[src/rtl/dram_sc_pkg.sv]
// dram_sc_pkg: shared constants and types for the DRAM-to-sctag read-return
// path. It holds the pending-queue depth default, the beat and ECC widths,
// the number of chunks per cache line and the request-tag width.
// Ports: none (package).
package dram_sc_pkg;

  localparam int RDQ_DEPTH_DEF   = 4;
  localparam int BEAT_W          = 128;
  localparam int ECC_W           = 28;
  localparam int CHUNKS_PER_LINE = 4;
  localparam int REQ_ID_W        = 3;
  localparam int CHUNK_W         = $clog2(CHUNKS_PER_LINE);

  typedef logic [CHUNK_W-1:0]  chunk_t;
  typedef logic [REQ_ID_W-1:0] req_id_t;

  // One return beat as it travels down the r0..r2 data pipeline.
  typedef struct packed {
    logic [BEAT_W-1:0] data;
    logic [ECC_W-1:0]  ecc;
    logic              secc;
    logic              mecc;
  } beat_t;

  // The final beat of a line retires the request at the queue head.
  function automatic logic is_last_chunk(input chunk_t c);
    return c == chunk_t'(CHUNKS_PER_LINE - 1);
  endfunction

endpackage

[src/rtl/dram_sc_rd_ret_if.sv]
// dram_sc_rd_ret_if: bundles the sctag request side, the DRAM core return
// side and the sctag/scbuf result side of the read-return block.
// Ports: none; signals are reached through the modports.
//   master : the surrounding system (drives requests and DRAM beats)
//   slave  : dram_sc_rd_ret (drives ack, r0 tag info, r2 data, error flag)
//
// Handshake: sctag_dram_rd_req is a request level held high until the
// one-cycle dram_sctag_rd_ack pulse is seen; the ack follows acceptance by
// one cycle and the requester may drop or change the request in the ack
// cycle. DRAM beats (dram_rd_data_vld) have no backpressure: each valid
// cycle is one beat and must be consumed.
interface dram_sc_rd_ret_if;
  import dram_sc_pkg::*;

  logic              sctag_dram_rd_req;
  logic              sctag_dram_rd_dummy_req;
  req_id_t           sctag_dram_rd_req_id;
  logic              dram_rd_data_vld;
  logic [BEAT_W-1:0] dram_rd_data;
  logic [ECC_W-1:0]  dram_rd_ecc;
  logic              dram_rd_secc;
  logic              dram_rd_mecc;

  logic              dram_sctag_rd_ack;
  logic              dram_sctag_data_vld_r0;
  chunk_t            dram_sctag_chunk_id_r0;
  req_id_t           dram_sctag_rd_req_id_r0;
  logic [BEAT_W-1:0] dram_scbuf_data_r2;
  logic [ECC_W-1:0]  dram_scbuf_ecc_r2;
  logic              dram_sctag_secc_err_r2;
  logic              dram_sctag_mecc_err_r2;
  logic              dram_rdret_proto_err;

  modport master (
    output sctag_dram_rd_req, sctag_dram_rd_dummy_req, sctag_dram_rd_req_id,
    output dram_rd_data_vld, dram_rd_data, dram_rd_ecc, dram_rd_secc, dram_rd_mecc,
    input  dram_sctag_rd_ack, dram_sctag_data_vld_r0, dram_sctag_chunk_id_r0,
    input  dram_sctag_rd_req_id_r0, dram_scbuf_data_r2, dram_scbuf_ecc_r2,
    input  dram_sctag_secc_err_r2, dram_sctag_mecc_err_r2, dram_rdret_proto_err
  );

  modport slave (
    input  sctag_dram_rd_req, sctag_dram_rd_dummy_req, sctag_dram_rd_req_id,
    input  dram_rd_data_vld, dram_rd_data, dram_rd_ecc, dram_rd_secc, dram_rd_mecc,
    output dram_sctag_rd_ack, dram_sctag_data_vld_r0, dram_sctag_chunk_id_r0,
    output dram_sctag_rd_req_id_r0, dram_scbuf_data_r2, dram_scbuf_ecc_r2,
    output dram_sctag_secc_err_r2, dram_sctag_mecc_err_r2, dram_rdret_proto_err
  );

endinterface

[src/rtl/dram_sc_idq.sv]
// dram_sc_idq: synchronous FIFO holding the tags of accepted, not yet
// returned reads, in request order.
// Ports:
//   clk, rst     : clock, synchronous active-high reset (empties the queue)
//   push_i       : write push_data_i at the tail (ignored when full)
//   push_data_i  : tag to enqueue
//   pop_i        : drop the head entry (ignored when empty)
//   full_o       : count == DEPTH
//   empty_o      : count == 0
//   head_o       : oldest tag; only meaningful when not empty
// Push and pop in the same cycle both take effect and leave count unchanged.
module dram_sc_idq #(
  parameter int DEPTH = 4,
  parameter int W     = 3
) (
  input  logic         clk,
  input  logic         rst,
  input  logic         push_i,
  input  logic [W-1:0] push_data_i,
  input  logic         pop_i,
  output logic         full_o,
  output logic         empty_o,
  output logic [W-1:0] head_o
);

  localparam int PW = (DEPTH > 1) ? $clog2(DEPTH) : 1;
  localparam int CW = $clog2(DEPTH + 1);

  logic [W-1:0]  mem_q [DEPTH];
  logic [PW-1:0] wr_ptr_q, rd_ptr_q;
  logic [CW-1:0] count_q;
  logic          do_push, do_pop;

  assign full_o  = (count_q == CW'(DEPTH));
  assign empty_o = (count_q == '0);
  assign head_o  = mem_q[rd_ptr_q];
  assign do_push = push_i & ~full_o;
  assign do_pop  = pop_i & ~empty_o;

  // Storage is not reset; count/pointers alone define validity.
  always_ff @(posedge clk) begin
    if (do_push) mem_q[wr_ptr_q] <= push_data_i;
  end

  // Depth is a power of two, so the pointers wrap on their own.
  always_ff @(posedge clk) begin
    if (rst) begin
      wr_ptr_q <= '0;
      rd_ptr_q <= '0;
      count_q  <= '0;
    end else begin
      if (do_push) wr_ptr_q <= wr_ptr_q + PW'(1);
      if (do_pop)  rd_ptr_q <= rd_ptr_q + PW'(1);
      if (do_push && !do_pop)      count_q <= count_q + CW'(1);
      else if (do_pop && !do_push) count_q <= count_q - CW'(1);
    end
  end

endmodule

[src/rtl/dram_sc_rd_ret.sv]
// dram_sc_rd_ret: accepts sctag read requests, remembers the tags of real
// (non-dummy) reads in order, and tags each 4-beat DRAM return with its
// request id and chunk index. Tag information is presented at r0 (one cycle
// after the beat), data/ECC/error flags at r2 (three cycles after the beat).
// Ports:
//   clk, rst : clock, synchronous active-high reset
//   bus      : dram_sc_rd_ret_if.slave (requests, DRAM beats, results)
// A beat arriving with no pending request is dropped and latches the sticky
// protocol-error flag until reset.
module dram_sc_rd_ret
  import dram_sc_pkg::*;
#(
  parameter int RDQ_DEPTH = RDQ_DEPTH_DEF
) (
  input logic               clk,
  input logic               rst,
  dram_sc_rd_ret_if.slave   bus
);

  logic    idq_full, idq_empty;
  req_id_t idq_head;

  logic    ack_q, ack_d;
  logic    accept, push, beat_ok, beat_drop, pop;
  chunk_t  chunk_q, chunk_d;
  logic    proto_q, proto_d;

  // r0 tag stage and the three-deep data pipeline (r0 -> r1 -> r2).
  logic    vld_r0_q, vld_r1_q, vld_r2_q;
  chunk_t  chunk_r0_q;
  req_id_t id_r0_q;
  beat_t   beat_in, beat_r0_q, beat_r1_q, beat_r2_q;

  always_comb begin
    beat_in = '{data: bus.dram_rd_data, ecc: bus.dram_rd_ecc,
                secc: bus.dram_rd_secc, mecc: bus.dram_rd_mecc};
    // No new acceptance in the ack cycle, so a held request is acked once.
    accept    = bus.sctag_dram_rd_req & ~ack_q &
                (bus.sctag_dram_rd_dummy_req | ~idq_full);
    push      = accept & ~bus.sctag_dram_rd_dummy_req;
    beat_ok   = bus.dram_rd_data_vld & ~idq_empty;
    beat_drop = bus.dram_rd_data_vld & idq_empty;
    pop       = beat_ok & is_last_chunk(chunk_q);
    ack_d     = accept;
    chunk_d   = beat_ok ? chunk_q + chunk_t'(1) : chunk_q;
    proto_d   = proto_q | beat_drop;
  end

  dram_sc_idq #(
    .DEPTH (RDQ_DEPTH),
    .W     (REQ_ID_W)
  ) u_idq (
    .clk         (clk),
    .rst         (rst),
    .push_i      (push),
    .push_data_i (bus.sctag_dram_rd_req_id),
    .pop_i       (pop),
    .full_o      (idq_full),
    .empty_o     (idq_empty),
    .head_o      (idq_head)
  );

  always_ff @(posedge clk) begin
    if (rst) begin
      ack_q      <= 1'b0;
      chunk_q    <= '0;
      proto_q    <= 1'b0;
      vld_r0_q   <= 1'b0;
      vld_r1_q   <= 1'b0;
      vld_r2_q   <= 1'b0;
      chunk_r0_q <= '0;
      id_r0_q    <= '0;
      beat_r0_q  <= '0;
      beat_r1_q  <= '0;
      beat_r2_q  <= '0;
    end else begin
      ack_q      <= ack_d;
      chunk_q    <= chunk_d;
      proto_q    <= proto_d;
      vld_r0_q   <= beat_ok;
      vld_r1_q   <= vld_r0_q;
      vld_r2_q   <= vld_r1_q;
      // r0 tag fields read as zero whenever no beat is presented.
      chunk_r0_q <= beat_ok ? chunk_q : '0;
      id_r0_q    <= beat_ok ? idq_head : '0;
      // Data flops only move with a valid beat and otherwise hold.
      if (beat_ok)  beat_r0_q <= beat_in;
      if (vld_r0_q) beat_r1_q <= beat_r0_q;
      if (vld_r1_q) beat_r2_q <= beat_r1_q;
    end
  end

  assign bus.dram_sctag_rd_ack       = ack_q;
  assign bus.dram_sctag_data_vld_r0  = vld_r0_q;
  assign bus.dram_sctag_chunk_id_r0  = chunk_r0_q;
  assign bus.dram_sctag_rd_req_id_r0 = id_r0_q;
  assign bus.dram_scbuf_data_r2      = beat_r2_q.data;
  assign bus.dram_scbuf_ecc_r2       = beat_r2_q.ecc;
  // Held data may carry stale error bits; qualify them with the r2 valid.
  assign bus.dram_sctag_secc_err_r2  = vld_r2_q & beat_r2_q.secc;
  assign bus.dram_sctag_mecc_err_r2  = vld_r2_q & beat_r2_q.mecc;
  assign bus.dram_rdret_proto_err    = proto_q;

endmodule

[src/flat_wrapper.sv]
// flat-port wrapper written by rule: the top's interface ports become plain ports
module dram_sc_rd_ret_flat import dram_sc_pkg::*;
#(
  parameter int RDQ_DEPTH = RDQ_DEPTH_DEF
)
  (clk, rst, bus_sctag_dram_rd_req, bus_sctag_dram_rd_dummy_req, bus_sctag_dram_rd_req_id, bus_dram_rd_data_vld, bus_dram_rd_data, bus_dram_rd_ecc, bus_dram_rd_secc, bus_dram_rd_mecc, bus_dram_sctag_rd_ack, bus_dram_sctag_data_vld_r0, bus_dram_sctag_chunk_id_r0, bus_dram_sctag_rd_req_id_r0, bus_dram_scbuf_data_r2, bus_dram_scbuf_ecc_r2, bus_dram_sctag_secc_err_r2, bus_dram_sctag_mecc_err_r2, bus_dram_rdret_proto_err);
  dram_sc_rd_ret_if bus_i ();
  input logic clk;
  input logic rst;
  input wire logic [$bits(bus_i.sctag_dram_rd_req)-1:0] bus_sctag_dram_rd_req;
  input wire logic [$bits(bus_i.sctag_dram_rd_dummy_req)-1:0] bus_sctag_dram_rd_dummy_req;
  input wire logic [$bits(bus_i.sctag_dram_rd_req_id)-1:0] bus_sctag_dram_rd_req_id;
  input wire logic [$bits(bus_i.dram_rd_data_vld)-1:0] bus_dram_rd_data_vld;
  input wire logic [$bits(bus_i.dram_rd_data)-1:0] bus_dram_rd_data;
  input wire logic [$bits(bus_i.dram_rd_ecc)-1:0] bus_dram_rd_ecc;
  input wire logic [$bits(bus_i.dram_rd_secc)-1:0] bus_dram_rd_secc;
  input wire logic [$bits(bus_i.dram_rd_mecc)-1:0] bus_dram_rd_mecc;
  output wire logic [$bits(bus_i.dram_sctag_rd_ack)-1:0] bus_dram_sctag_rd_ack;
  output wire logic [$bits(bus_i.dram_sctag_data_vld_r0)-1:0] bus_dram_sctag_data_vld_r0;
  output wire logic [$bits(bus_i.dram_sctag_chunk_id_r0)-1:0] bus_dram_sctag_chunk_id_r0;
  output wire logic [$bits(bus_i.dram_sctag_rd_req_id_r0)-1:0] bus_dram_sctag_rd_req_id_r0;
  output wire logic [$bits(bus_i.dram_scbuf_data_r2)-1:0] bus_dram_scbuf_data_r2;
  output wire logic [$bits(bus_i.dram_scbuf_ecc_r2)-1:0] bus_dram_scbuf_ecc_r2;
  output wire logic [$bits(bus_i.dram_sctag_secc_err_r2)-1:0] bus_dram_sctag_secc_err_r2;
  output wire logic [$bits(bus_i.dram_sctag_mecc_err_r2)-1:0] bus_dram_sctag_mecc_err_r2;
  output wire logic [$bits(bus_i.dram_rdret_proto_err)-1:0] bus_dram_rdret_proto_err;
  assign bus_i.sctag_dram_rd_req = bus_sctag_dram_rd_req;
  assign bus_i.sctag_dram_rd_dummy_req = bus_sctag_dram_rd_dummy_req;
  assign bus_i.sctag_dram_rd_req_id = bus_sctag_dram_rd_req_id;
  assign bus_i.dram_rd_data_vld = bus_dram_rd_data_vld;
  assign bus_i.dram_rd_data = bus_dram_rd_data;
  assign bus_i.dram_rd_ecc = bus_dram_rd_ecc;
  assign bus_i.dram_rd_secc = bus_dram_rd_secc;
  assign bus_i.dram_rd_mecc = bus_dram_rd_mecc;
  assign bus_dram_sctag_rd_ack = bus_i.dram_sctag_rd_ack;
  assign bus_dram_sctag_data_vld_r0 = bus_i.dram_sctag_data_vld_r0;
  assign bus_dram_sctag_chunk_id_r0 = bus_i.dram_sctag_chunk_id_r0;
  assign bus_dram_sctag_rd_req_id_r0 = bus_i.dram_sctag_rd_req_id_r0;
  assign bus_dram_scbuf_data_r2 = bus_i.dram_scbuf_data_r2;
  assign bus_dram_scbuf_ecc_r2 = bus_i.dram_scbuf_ecc_r2;
  assign bus_dram_sctag_secc_err_r2 = bus_i.dram_sctag_secc_err_r2;
  assign bus_dram_sctag_mecc_err_r2 = bus_i.dram_sctag_mecc_err_r2;
  assign bus_dram_rdret_proto_err = bus_i.dram_rdret_proto_err;
  dram_sc_rd_ret #(.RDQ_DEPTH(RDQ_DEPTH)) u_core (.clk(clk), .rst(rst), .bus(bus_i));
endmodule
[config.mk]
export PLATFORM = ihp-sg13g2
export DESIGN_NAME = dram_sc_rd_ret_flat
export DESIGN_NICKNAME = d
export VERILOG_FILES = /design/src/rtl/dram_sc_pkg.sv /design/src/rtl/dram_sc_rd_ret_if.sv /design/src/rtl/dram_sc_idq.sv /design/src/rtl/dram_sc_rd_ret.sv /design/src/flat_wrapper.sv
export SDC_FILE = /design/constraint.sdc
export NUM_CORES = 1
export LEC_CHECK = 0
export CORE_MARGIN = 20
export CORE_UTILIZATION = 38
export CTS_CLUSTER_SIZE = 5
export DETAILED_ROUTE_END_ITERATION = 12
export DONT_BUFFER_PORTS = 1
export HOLD_SLACK_MARGIN = 0.15
export PLACE_DENSITY = 0.59
export SKIP_LAST_GASP = 1
export SLEW_MARGIN = 10
export SYNTH_ARGS = -nofsm -noshare
export SYNTH_HDL_FRONTEND = slang
export SYNTH_SLANG_ARGS = --single-unit
[constraint.sdc]
create_clock -name clk -period 1.3 [get_ports clk]
set_input_delay 0.195 -clock clk [delete_from_list [all_inputs] [get_ports clk]]
set_output_delay 0.195 -clock clk [all_outputs]
set_load 0.05 [all_outputs]
==> results of run 1 <==
cell type report:
class | instances | area (µm²) | area share, %
flip-flops and latches | 505 | 24700 | 46.3
multi-input cells | 1504 | 13700 | 25.7
clock buffers | 129 | 5850 | 11.0
repair buffers | 398 | 5420 | 10.2
tie cells | 505 | 3670 | 6.86
inverters | 2 | 10.9 | 0.0204
power by group through the flow:
stage	Combinational (µW)	Sequential, µW	Clock [µW]
final	1450	21500	20000
after global routing	1590	21600	20900
after CTS	1350	21500	20200
after detailed placement	992	21700	0
after global placement	973	21700	0
after floorplan	1050	21700	0
routing by layer:
metal	global-route usage, %	vias to the layer above	wire [µm]
Metal1	-	8728	-
Metal2	17.9	7215	44100
Metal3	12.1	161	36300
Metal4	0	0	722
Metal5	0	-	0
kinds of logic (layout without fill, tap and decap cells):
logic type / count (synthesis) / count (layout)
AO/OA/AOI/OAI: 485 / 485
XOR/XNOR: 4 / 4
buffers and inverters: 339 / 529
flip-flops: 505 / 505
multiplexers: 16 / 16
other: 1 / 505
AND/OR/NAND/NOR: 999 / 999
cell usage after synthesis (all sizes together), types with 3 or more instances:
master  number
mux2        13
a21oi      480
buf        337
nor3         5
nand2      634
nor2b        4
dfrbpq     505
mux4         3
nor4         3
and2        10
nand2b     319
nor2        12
nand3        3
o21ai        5
path summary, 6_finish.rpt:
| path | startpoint | end | slack (ps) | cells past startpoint |
|---|---|---|---|---|
| max reg2reg | u_core.u_idq.count_q[0] | u_core.beat_r0_q[60] | 100 | 8 |
| max | rst | u_core.bus.dram_scbuf_data_r2[127] | 50 | 5 |
| min | rst | u_core.bus.dram_scbuf_data_r2[17] | 40 | 2 |
| min reg2reg | u_core.bus.dram_rdret_proto_err | u_core.bus.dram_rdret_proto_err | 290 | 2 |
worst max-delay path: cells and delay by family:
family,cells,cell delay [ps]
AO/OA/AOI/OAI,1,120
buffers and inverters,4,1120
metrics by stage:
step                util, %  instance area, µm²  std cells  setup TNS, ps
finish                 48.7               53400       3043              0
detailed placement     40.5               44400       2728           -679
global placement       40.5               44400       2727              0
floorplan                 -               46000       2853              0
global route           48.7               53400       3043        -0.0284
CTS                    48.5               53100       3035              0
registers in the layout, indices dropped and copies added (netlist names), 2 cells and up:
name / flops
u_core.u_idq.mem_q: 12
u_core.u_idq.rd_ptr_q: 2
u_core.u_idq.count_q: 3
u_core.beat_r2_q: 2
u_core.bus.dram_scbuf_data_r2: 128
u_core.bus.dram_sctag_chunk_id_r0: 2
u_core.chunk_q: 2
u_core.bus.dram_scbuf_ecc_r2: 28
u_core.bus.dram_sctag_rd_req_id_r0: 3
u_core.beat_r1_q: 158
u_core.u_idq.wr_ptr_q: 2
u_core.beat_r0_q: 158
repair_timing:
| item | in CTS | in global routing |
|---|---|---|
| hold endpoints to repair | 262 | 67 |
| hold buffers | 177 | 9 |
| setup buffers | 1 | 0 |
| resized for setup | 2 | 12 |
| endpoints found under the setup margin | 11 | 25 |
| pin swaps | 1 | 1 |
==> run_results.csv, run 1 <==
group,metric,value,unit
pwr,combPwrFrac,3.4,%
grt,grt-ovfl-total,0,
pwr,power.internal,36500,µW
die,die_h,374,µm
place,dp_slack,-80.9,ps
grt,antenna_found_initial,0,
synth,synthXorXnorAreaFrac,0.137,%
cts,cts_sinks,505,
synth,synth_compound_area_share,11.7,%
cts,cts_tree,"built",
grt,grt_pass1_wl,121000,µm
pwr,cellPowerDensity,805,nW/µm²
route,via_per_inst,5.29,
finish,layout_common_cells,"nand2_1 (530), tiehi (505), dfrbpq_1 (504)",
die,nWellTaps,0,
pwr,power_switching_share,15.1,%
place,dp_hpwl,57600,µm
critical_path,critPathLaunchType,"input port",
synth,synthMuxAreaShare,0.841,%
timing,rsz0062_at_grt,"yes",
cts,cts_root_buf,"buf_16",
die,rows,87,
status,violations,"max-fanout violations",
pwr,power_leakage,3.88,µW
cts,clk_path_buf_depth,3,
die,die_area,140000,µm²
critical_path,max_stage_delay,490,ps
route,drc,0,
grt,grt_max_degree,491,
route,routed_wl,81200,µm
synth,synthCells,2349,
cts,cts_buffers,118,
finish,n_antenna_cell,0,
route,wl_per_cell,26.7,µm
cts,path_clk_slew,20,ps
timing,finalHoldWorstSlack,39.0,ps
timing,finClkSkew,10.2,ps
finish,drive_above_1_share,14.0,%
synth,synth_area_leaders,"dfrbpq_1 (58%), nand2_1 (9.1%), a21oi_1 (8.2%)",
timing,drv_fanout,6,
critical_path,slowest_stage,"dlygate4sd3_1",
timing,fin_crit,1250,ps
critical_path,end_kind,"flop",
synth,synth_comb_area_leader,"simple AND/OR/NAND/NOR gates",
timing,finalHoldViolCount,0,
synth,ys.flop_type,"dfrbpq_1",
critical_path,crit_path_max_fanout,354,
synth,ys_seq_area_share,58.5,%
critical_path,worstPathArrival,1450,ps
finish,final_common_cell,"nand2_1",
pwr,sequentialPowerShare,50.1,%
job,maxCapViolations,0,
critical_path,crit_chain,"buf_16 -> dlygate4sd3_1 -> buf_16 -> dlygate4sd3_1 -> a21oi_1",
timing,max_freq,802,MHz
synth,synth-seq-cells,505,
pwr,peakVddDrop,61.6,mV
die,start_util,38.6,%
place,port_buffers,0,
timing,drv_slew,0,
finish,nets,3200,
finish,fillers,6093,
pwr,switchingPower,6470,µW
grt,grt_use_total,7.37,%
timing,setup_ws,53.6,ps
timing,timing.slew.headroom,51.9,%
pwr,p_total,43000,µW
die,core-area,110000,µm²
place,gp_congestion,0.541,
route,drtIter0Drc,634,
pwr,clockPowerShare,46.5,%
timing,setup_viol,0,
cts,clock_latency,350,ps
route,detail-route-antenna-nets,0,
synth,synth_top_area_share,58.5,%
worst_hold_path,hp-class,"in2reg",
synth,yosysTopAreaCell,"dfrbpq_1",
synth,synthDistinctLibCells,36,
route,dr.pass1.iters,5,
cts,htreeDepth,4,
synth,postSynthAreaPerCell,18.0,µm²
finish,area_growth,26.2,%
grt,grt_pass1_vias,17204,
synth,synth_area,42300,µm²
route,num_vias,16104,
timing,fin_crit_sh,95.9,%
die,die_w,374,µm
critical_path,cp_data_required_time,1500,ps
synth,yosysWarnings,1,
status,status,"complete, but fails checks",
synth,synth-simple-area-share,19.7,%
die,ios,332,
critical_path,path_class,"in2reg",
timing,worst_pin_slew,1210,ps
(Power assumes the default switching activity.)
==> run 2: changes to the inputs <==
--- a/config.mk
+++ b/config.mk
@@ -11,7 +11,7 @@
 export DETAILED_ROUTE_END_ITERATION = 12
 export DONT_BUFFER_PORTS = 1
 export HOLD_SLACK_MARGIN = 0.15
-export PLACE_DENSITY = 0.59
+export PLACE_DENSITY_LB_ADDON = 0.1
 export SKIP_LAST_GASP = 1
 export SLEW_MARGIN = 10
 export SYNTH_ARGS = -nofsm -noshare
==> run 2 against run 1 <==
The run still ends with max-fanout violations unresolved. Routed wire length is 0.13% higher. Flip-flop and latch count stayed put. Clock power is essentially flat. Utilization shrank 0.57 points. Highest routed layer unchanged.
==> run_results.csv, run 2 (same netlist as run 1, synthesis figures left out) <==
group,metric,value,unit
finish,design_area,52800,µm²
critical_path,crit_path_max_fanout,94,
cts,htreeDepth,4,
cts,cts_setup_buffers,0,
critical_path,critPathTopFamily,"buffers and inverters",
die,die_w,374,µm
route,routed_wl,81300,µm
grt,antenna_found_initial,0,
cts,cts_root_buf,"buf_16",
pwr,peakVddDrop,33.5,mV
place,gp_congestion,0.526,
finish,drive_above_1_share,13.6,%
timing,drv_slew,0,
timing,tns,0,ps
cts,clock_latency,350,ps
grt,grt_use_total,7.51,%
finish,nets,3175,
cts,cts_buffers,118,
critical_path,cp_data_required_time,1530,ps
finish,final_common_cell,"nand2_1",
place,dp_hpwl,58300,µm
critical_path,critPathLaunchType,"input port",
finish,fillers,6258,
finish,seqCellArea,24700,µm²
status,violations,"max-fanout violations",
timing,fin_crit,1260,ps
route,drtIter0Drc,516,
die,nWellTaps,0,
die,start_util,38.6,%
finish,layout_common_cells,"nand2_1 (530), tiehi (505), dfrbpq_1 (503)",
route,via_per_inst,5.22,
finish,area_growth,24.7,%
timing,fin_crit_sh,97.0,%
finish,multi_input_area,13700,µm²
pwr,sequentialPowerShare,50.0,%
timing,worst_pin_slew,886,ps
die,die_h,374,µm
pwr,combPwrFrac,3.4,%
grt,grt_pass1_vias,17055,
grt,grt-ovfl-total,0,
critical_path,crit_top_cell,"buf_16",
grt,grt_max_degree,491,
timing,timing.slew.headroom,64.7,%
pwr,p_total,43100,µW
pwr,power_switching_share,15.4,%
critical_path,slowest_stage,"dlygate4sd3_1",
critical_path,worstPathArrival,1490,ps
cts,cts_tree,"built",
critical_path,worst-path-buf-inv,5,
pwr,switchingPower,6630,µW
grt,grt_pass1_wl,122000,µm
timing,drv_fanout,5,
timing,setup_viol,0,
timing,finClkSkew,9.38,ps
die,core-area,110000,µm²
pwr,cellPowerDensity,816,nW/µm²
critical_path,worstReg2RegStart,"u_core.vld_r1_q",
finish,n_antenna_cell,0,
critical_path,crit_chain,"dlygate4sd3_1 -> buf_16 -> buf_16 -> buf_16 -> a21oi_1 -> dlygate4sd3_1",
die,rows,87,
critical_path,end_kind,"flop",
place,port_buffers,0,
route,metal4_length,527,µm
pwr,power.internal,36500,µW
route,num_vias,15756,
cts,cts_sinks,505,
die,ios,332,
critical_path,critical_path.startpoint,"rst",
status,status,"complete, but fails checks",
die,die_area,140000,µm²
worst_hold_path,min_from,"bus_dram_rd_data_vld",
timing,rsz0062_at_grt,"no",
critical_path,path_class,"in2reg",
cts,path_clk_slew,20,ps
route,wl_per_cell,26.9,µm
cts,clk_path_buf_depth,3,
pwr,power_leakage,3.89,µW
job,maxCapViolations,0,
route,metal2Wirelength,43300,µm
critical_path,max_stage_delay,400,ps
worst_hold_path,hp-class,"in2reg",
route,detail-route-antenna-nets,0,
route,wl_metal3,37500,µm
timing,max_freq,793,MHz
pwr,clockPowerShare,46.6,%
place,dpl-instance-area,43900,µm²
route,drc,0,
timing,finalHoldViolCount,0,
route,dr.pass1.iters,4,
run 2: cell count changes in the layout (fill, tap and decap cells not counted), moves of 4 or more:
| cell | change |
|---|---|
| buf_1 | -6 |
| buf_8 | -17 |
| a21oi_2 | -4 |
| a21oi_1 | +4 |
| buf_2 | +14 |
| dlygate4sd3_1 | -8 |
| buf_4 | -7 |
run 2: path summary, 6_finish.rpt:
| kind | to | slack (ps) | cells after the start |
|---|---|---|---|
| worst max-delay path | u_core.beat_r1_q[31] | 40 | 6 |
| worst max register to register | u_core.bus.dram_scbuf_data_r2[20] | 90 | 6 |
| worst min-delay path | u_core.beat_r0_q[154] | 200 | 4 |
| worst min register to register | u_core.beat_r1_q[79] | 290 | 2 |
run 2: stage by stage:
step | cells | setup WS (ps) | utilization [%] | hold slack (ps)
after floorplan | 2853 | 99.4 | - | 271
after global placement | 2710 | 78.6 | 40.1 | 282
after detailed placement | 2711 | 74.0 | 40.1 | 288
after CTS | 3012 | 8.79 | 48.0 | 5.31
after global routing | 3018 | 1.15 | 48.2 | 162
final | 3018 | 38.8 | 48.2 | 202
run 2: metal layers:
layer   vias up  part of all wire (%)  GRT usage [%]
Metal1     8681                     -              -
Metal2     6977                    53           18.0
Metal3       98                    46           12.5
Metal4        0                  0.65              0
Metal5        -                     0              0
run 2: power groups by stage:
stage	combinational (µW)	clock, µW	sequential, µW
global placement	901	0	21700
finish	1460	20100	21600
CTS	1280	20300	21600
detailed placement	912	0	21700
global route	1620	21000	21600
floorplan	1050	0	21700
run 2: final cells by class:
| cell class | instances | area share [%] |
|---|---|---|
| Clock buffer | 129 | 11.1 |
| Timing Repair Buffer | 373 | 9.14 |
| Inverter | 2 | 0.0206 |
| Tie cell | 505 | 6.95 |
| Multi-Input combinational cell | 1504 | 25.9 |
| Sequential cell | 505 | 46.9 |
run 2: worst reg2reg max path, stage delays in order (launching register included):
cell and delay [ps]:
dfrbpq_2 210, buf_8 110, buf_8 90, buf_2 100, nand2b_1 80, a21oi_1 70
dlygate4sd3_1 420
run 2: what timing repair did:
item,4_1_cts,5_1_grt
hold endpoints to repair,241,94
hold buffers,172,5
gates resized for setup,0,4
endpoints found under the setup margin,0,5
==> run 3: changes to the inputs <==
--- a/config.mk
+++ b/config.mk
@@ -12,6 +12,7 @@
 export DONT_BUFFER_PORTS = 1
 export HOLD_SLACK_MARGIN = 0.15
 export PLACE_DENSITY_LB_ADDON = 0.1
+export SETUP_SLACK_MARGIN = 0.2
 export SKIP_LAST_GASP = 1
 export SLEW_MARGIN = 10
 export SYNTH_ARGS = -nofsm -noshare
==> run 3 against run 2 <==
The flow finishes with violations (negative hold slack, max-fanout violations). Clock skew shrank 1.5 ps. Critical path depth grew 1. Register-to-register slack gained 170 ps. Cell count grew 0.66%. Clock power is essentially flat. Routed wire length shrank 1.8%. Setup slack gained 200 ps. Fmax grew 19%. Flip-flop and latch count is the same. Combinational power grew 7%.
==> run_results.csv, run 3 (same netlist as run 1, synthesis figures left out) <==
group,metric,value,unit
status,status,"complete, but fails checks",
status,violations,"negative hold slack, max-fanout violations",
place,port_buffers,0,
die,core-area,110000,µm²
critical_path,crit_top_cell,"buf_16",
grt,grt-ovfl-total,0,
place,dp_hpwl,57800,µm
timing,max_freq,944,MHz
cts,cts_root_buf,"buf_16",
route,dr.pass1.iters,4,
critical_path,rr_worst_depth,5,
timing,fin_crit_sh,81.5,%
timing,finalHoldViolCount,36,
route,drc,0,
grt,grt_max_degree,491,
die,die_h,374,µm
timing,worst_pin_slew,694,ps
cts,path_clk_slew,20,ps
timing,finalHoldWorstSlack,-43.7,ps
finish,drive_above_1_share,17.5,%
grt,grt_pass1_wl,120000,µm
critical_path,path_class,"in2reg",
pwr,power_leakage,3.82,µW
timing,drv_slew,0,
grt,grt_pass1_vias,17068,
job,maxCapViolations,0,
grt,grt_use_total,7.37,%
finish,layout_common_cells,"tiehi (505), dfrbpq_1 (503), nand2_1 (476)",
die,die_area,140000,µm²
pwr,cellPowerDensity,796,nW/µm²
critical_path,max_stage_delay,470,ps
critical_path,cp_data_required_time,1490,ps
worst_hold_path,worstHoldEndpoint,"u_core.bus.dram_scbuf_data_r2[11]",
cts,htreeDepth,4,
grt,antenna_found_initial,0,
cts,cts_sinks,505,
finish,fillers,6185,
worst_hold_path,min_from,"rst",
critical_path,worstPathArrival,1250,ps
timing,rsz0062_at_grt,"yes",
place,gp_congestion,0.528,
pwr,power.internal,36700,µW
pwr,switchingPower,6540,µW
finish,nets,3190,
timing,fin_crit,1060,ps
die,start_util,38.6,%
route,routed_wl,79800,µm
critical_path,r2r_setup_slack,260,ps
finish,area_growth,28.4,%
timing,timing.slew.headroom,72.3,%
timing,setup_viol,0,
die,rows,87,
cts,cts_buffers,118,
cts,clk_path_buf_depth,3,
pwr,clockPowerShare,46.5,%
route,via_per_inst,5.18,
die,die_w,374,µm
finish,n_antenna_cell,0,
die,ios,332,
route,metal2Wirelength,43000,µm
route,detail-route-antenna-nets,0,
route,drtIter0Drc,536,
pwr,combPwrFrac,3.6,%
critical_path,worstReg2RegStart,"u_core.bus.dram_sctag_rd_ack",
route,wl_per_cell,26.3,µm
cts,cts_tree,"built",
pwr,sequentialPowerShare,49.8,%
timing,drv_fanout,1,
die,nWellTaps,0,
critical_path,end_kind,"flop",
route,metal4_length,308,µm
pwr,power_switching_share,15.1,%
timing,tns,0,ps
critical_path,critPathLaunchType,"input port",
pwr,peakVddDrop,12.9,mV
critical_path,r2r-end,"u_core.u_idq.mem_q[0][1]",
cts,hold_buffers,164,
critical_path,crit_chain,"dlygate4sd3_1 -> nand2_2 -> buf_8 -> buf_16 -> buf_16 -> nand2_1 -> a21oi_2",
worst_hold_path,hp-class,"in2reg",
route,wl_metal3,36500,µm
route,num_vias,15743,
finish,final_common_cell,"tiehi",
critical_path,slowest_stage,"dlygate4sd3_1",
cts,clock_latency,350,ps
critical_path,crit_path_max_fanout,8,
worst_hold_path,worstHoldPathCells,1,
timing,finClkSkew,7.88,ps
-- run 3: cell count changes in the layout (fill, tap and decap cells not counted), moves of 2 or more --
cell / previous run / this run
buf_2: 43 / 46
nand2_1: 530 / 476
buf_4: 5 / 7
buf_8: 19 / 43
buf_16: 132 / 153
a21oi_1: 382 / 367
dlygate4sd3_1: 174 / 164
nand2_2: 104 / 158
buf_1: 129 / 109
a21oi_2: 98 / 113
-- run 3: final cells by class --
| class | instances | area (µm²) | share of cell area (%) |
|---|---|---|---|
| Sequential cell | 505 | 24700 | 45.5 |
| Inverter | 2 | 10.9 | 0.0200 |
| Timing Repair Buffer | 388 | 6050 | 11.1 |
| Multi-Input combinational cell | 1504 | 14000 | 25.7 |
| Tie cell | 505 | 3670 | 6.75 |
| Clock buffer | 134 | 5890 | 10.8 |
-- run 3: worst max-delay path by stage --
stage | startpoint | end | slack, ps | depth (start not counted)
2_1_floorplan | u_core.bus.dram_sctag_rd_ack | u_core.u_idq.mem_q[2][0] | 190 | 7
3_3_place_gp | u_core.u_idq.count_q[2] | u_core.beat_r0_q[59] | 140 | 7
3_5_place_dp | u_core.u_idq.count_q[0] | u_core.beat_r0_q[59] | 90 | 7
4_1_cts | u_core.bus.dram_sctag_data_vld_r0 | bus_dram_sctag_data_vld_r0 | 150 | 4
5_1_grt | rst | u_core.bus.dram_scbuf_data_r2[71] | 20 | 1
6_report | bus_dram_rd_data_vld | u_core.beat_r0_q[90] | 240 | 7
-- run 3: metal layers --
layer | up-vias | part of all wire [%] | global-route usage (%)
Metal5 | - | 0 | 0
Metal4 | 0 | 0.39 | 0.0423
Metal3 | 56 | 46 | 12.3
Metal2 | 6966 | 54 | 17.7
Metal1 | 8721 | - | -
-- run 3: stage by stage --
stage / setup slack [ps] / total power (µW) / area, µm² / utilization, % / cells
global placement: 137 / 22700 / 44200 / 40.3 / 2718
CTS: 150 / 43300 / 53000 / 48.4 / 3023
finish: 241 / 43200 / 54300 / 49.6 / 3038
floorplan: 189 / 22700 / 46000 / - / 2853
global route: 20.6 / 44400 / 54300 / 49.6 / 3038
detailed placement: 94.0 / 22700 / 44200 / 40.3 / 2718
-- run 3: power groups by stage --
stage | registers [µW] | clock network, µW | logic (µW)
2_1_floorplan | 21700 | 0 | 1050
3_3_place_gp | 21700 | 0 | 955
3_5_place_dp | 21700 | 0 | 966
4_1_cts | 21600 | 20400 | 1380
5_1_grt | 21600 | 21100 | 1720
6_report | 21600 | 20100 | 1560
-- run 3: critical path: cells and delay by family --
kind	cells	cell delay, ps
compound gates	1	50
buf+inv	4	780
simple gates	2	210
-- run 3: repair_timing --
| item | 4_1_cts | 5_1_grt |
|---|---|---|
| setup buffers | 7 | 15 |
| endpoints found under the setup margin | 153 | 278 |
| gates resized for setup | 46 | 163 |
| hold endpoints to repair | 242 | 80 |
| pin swaps | 4 | 16 |
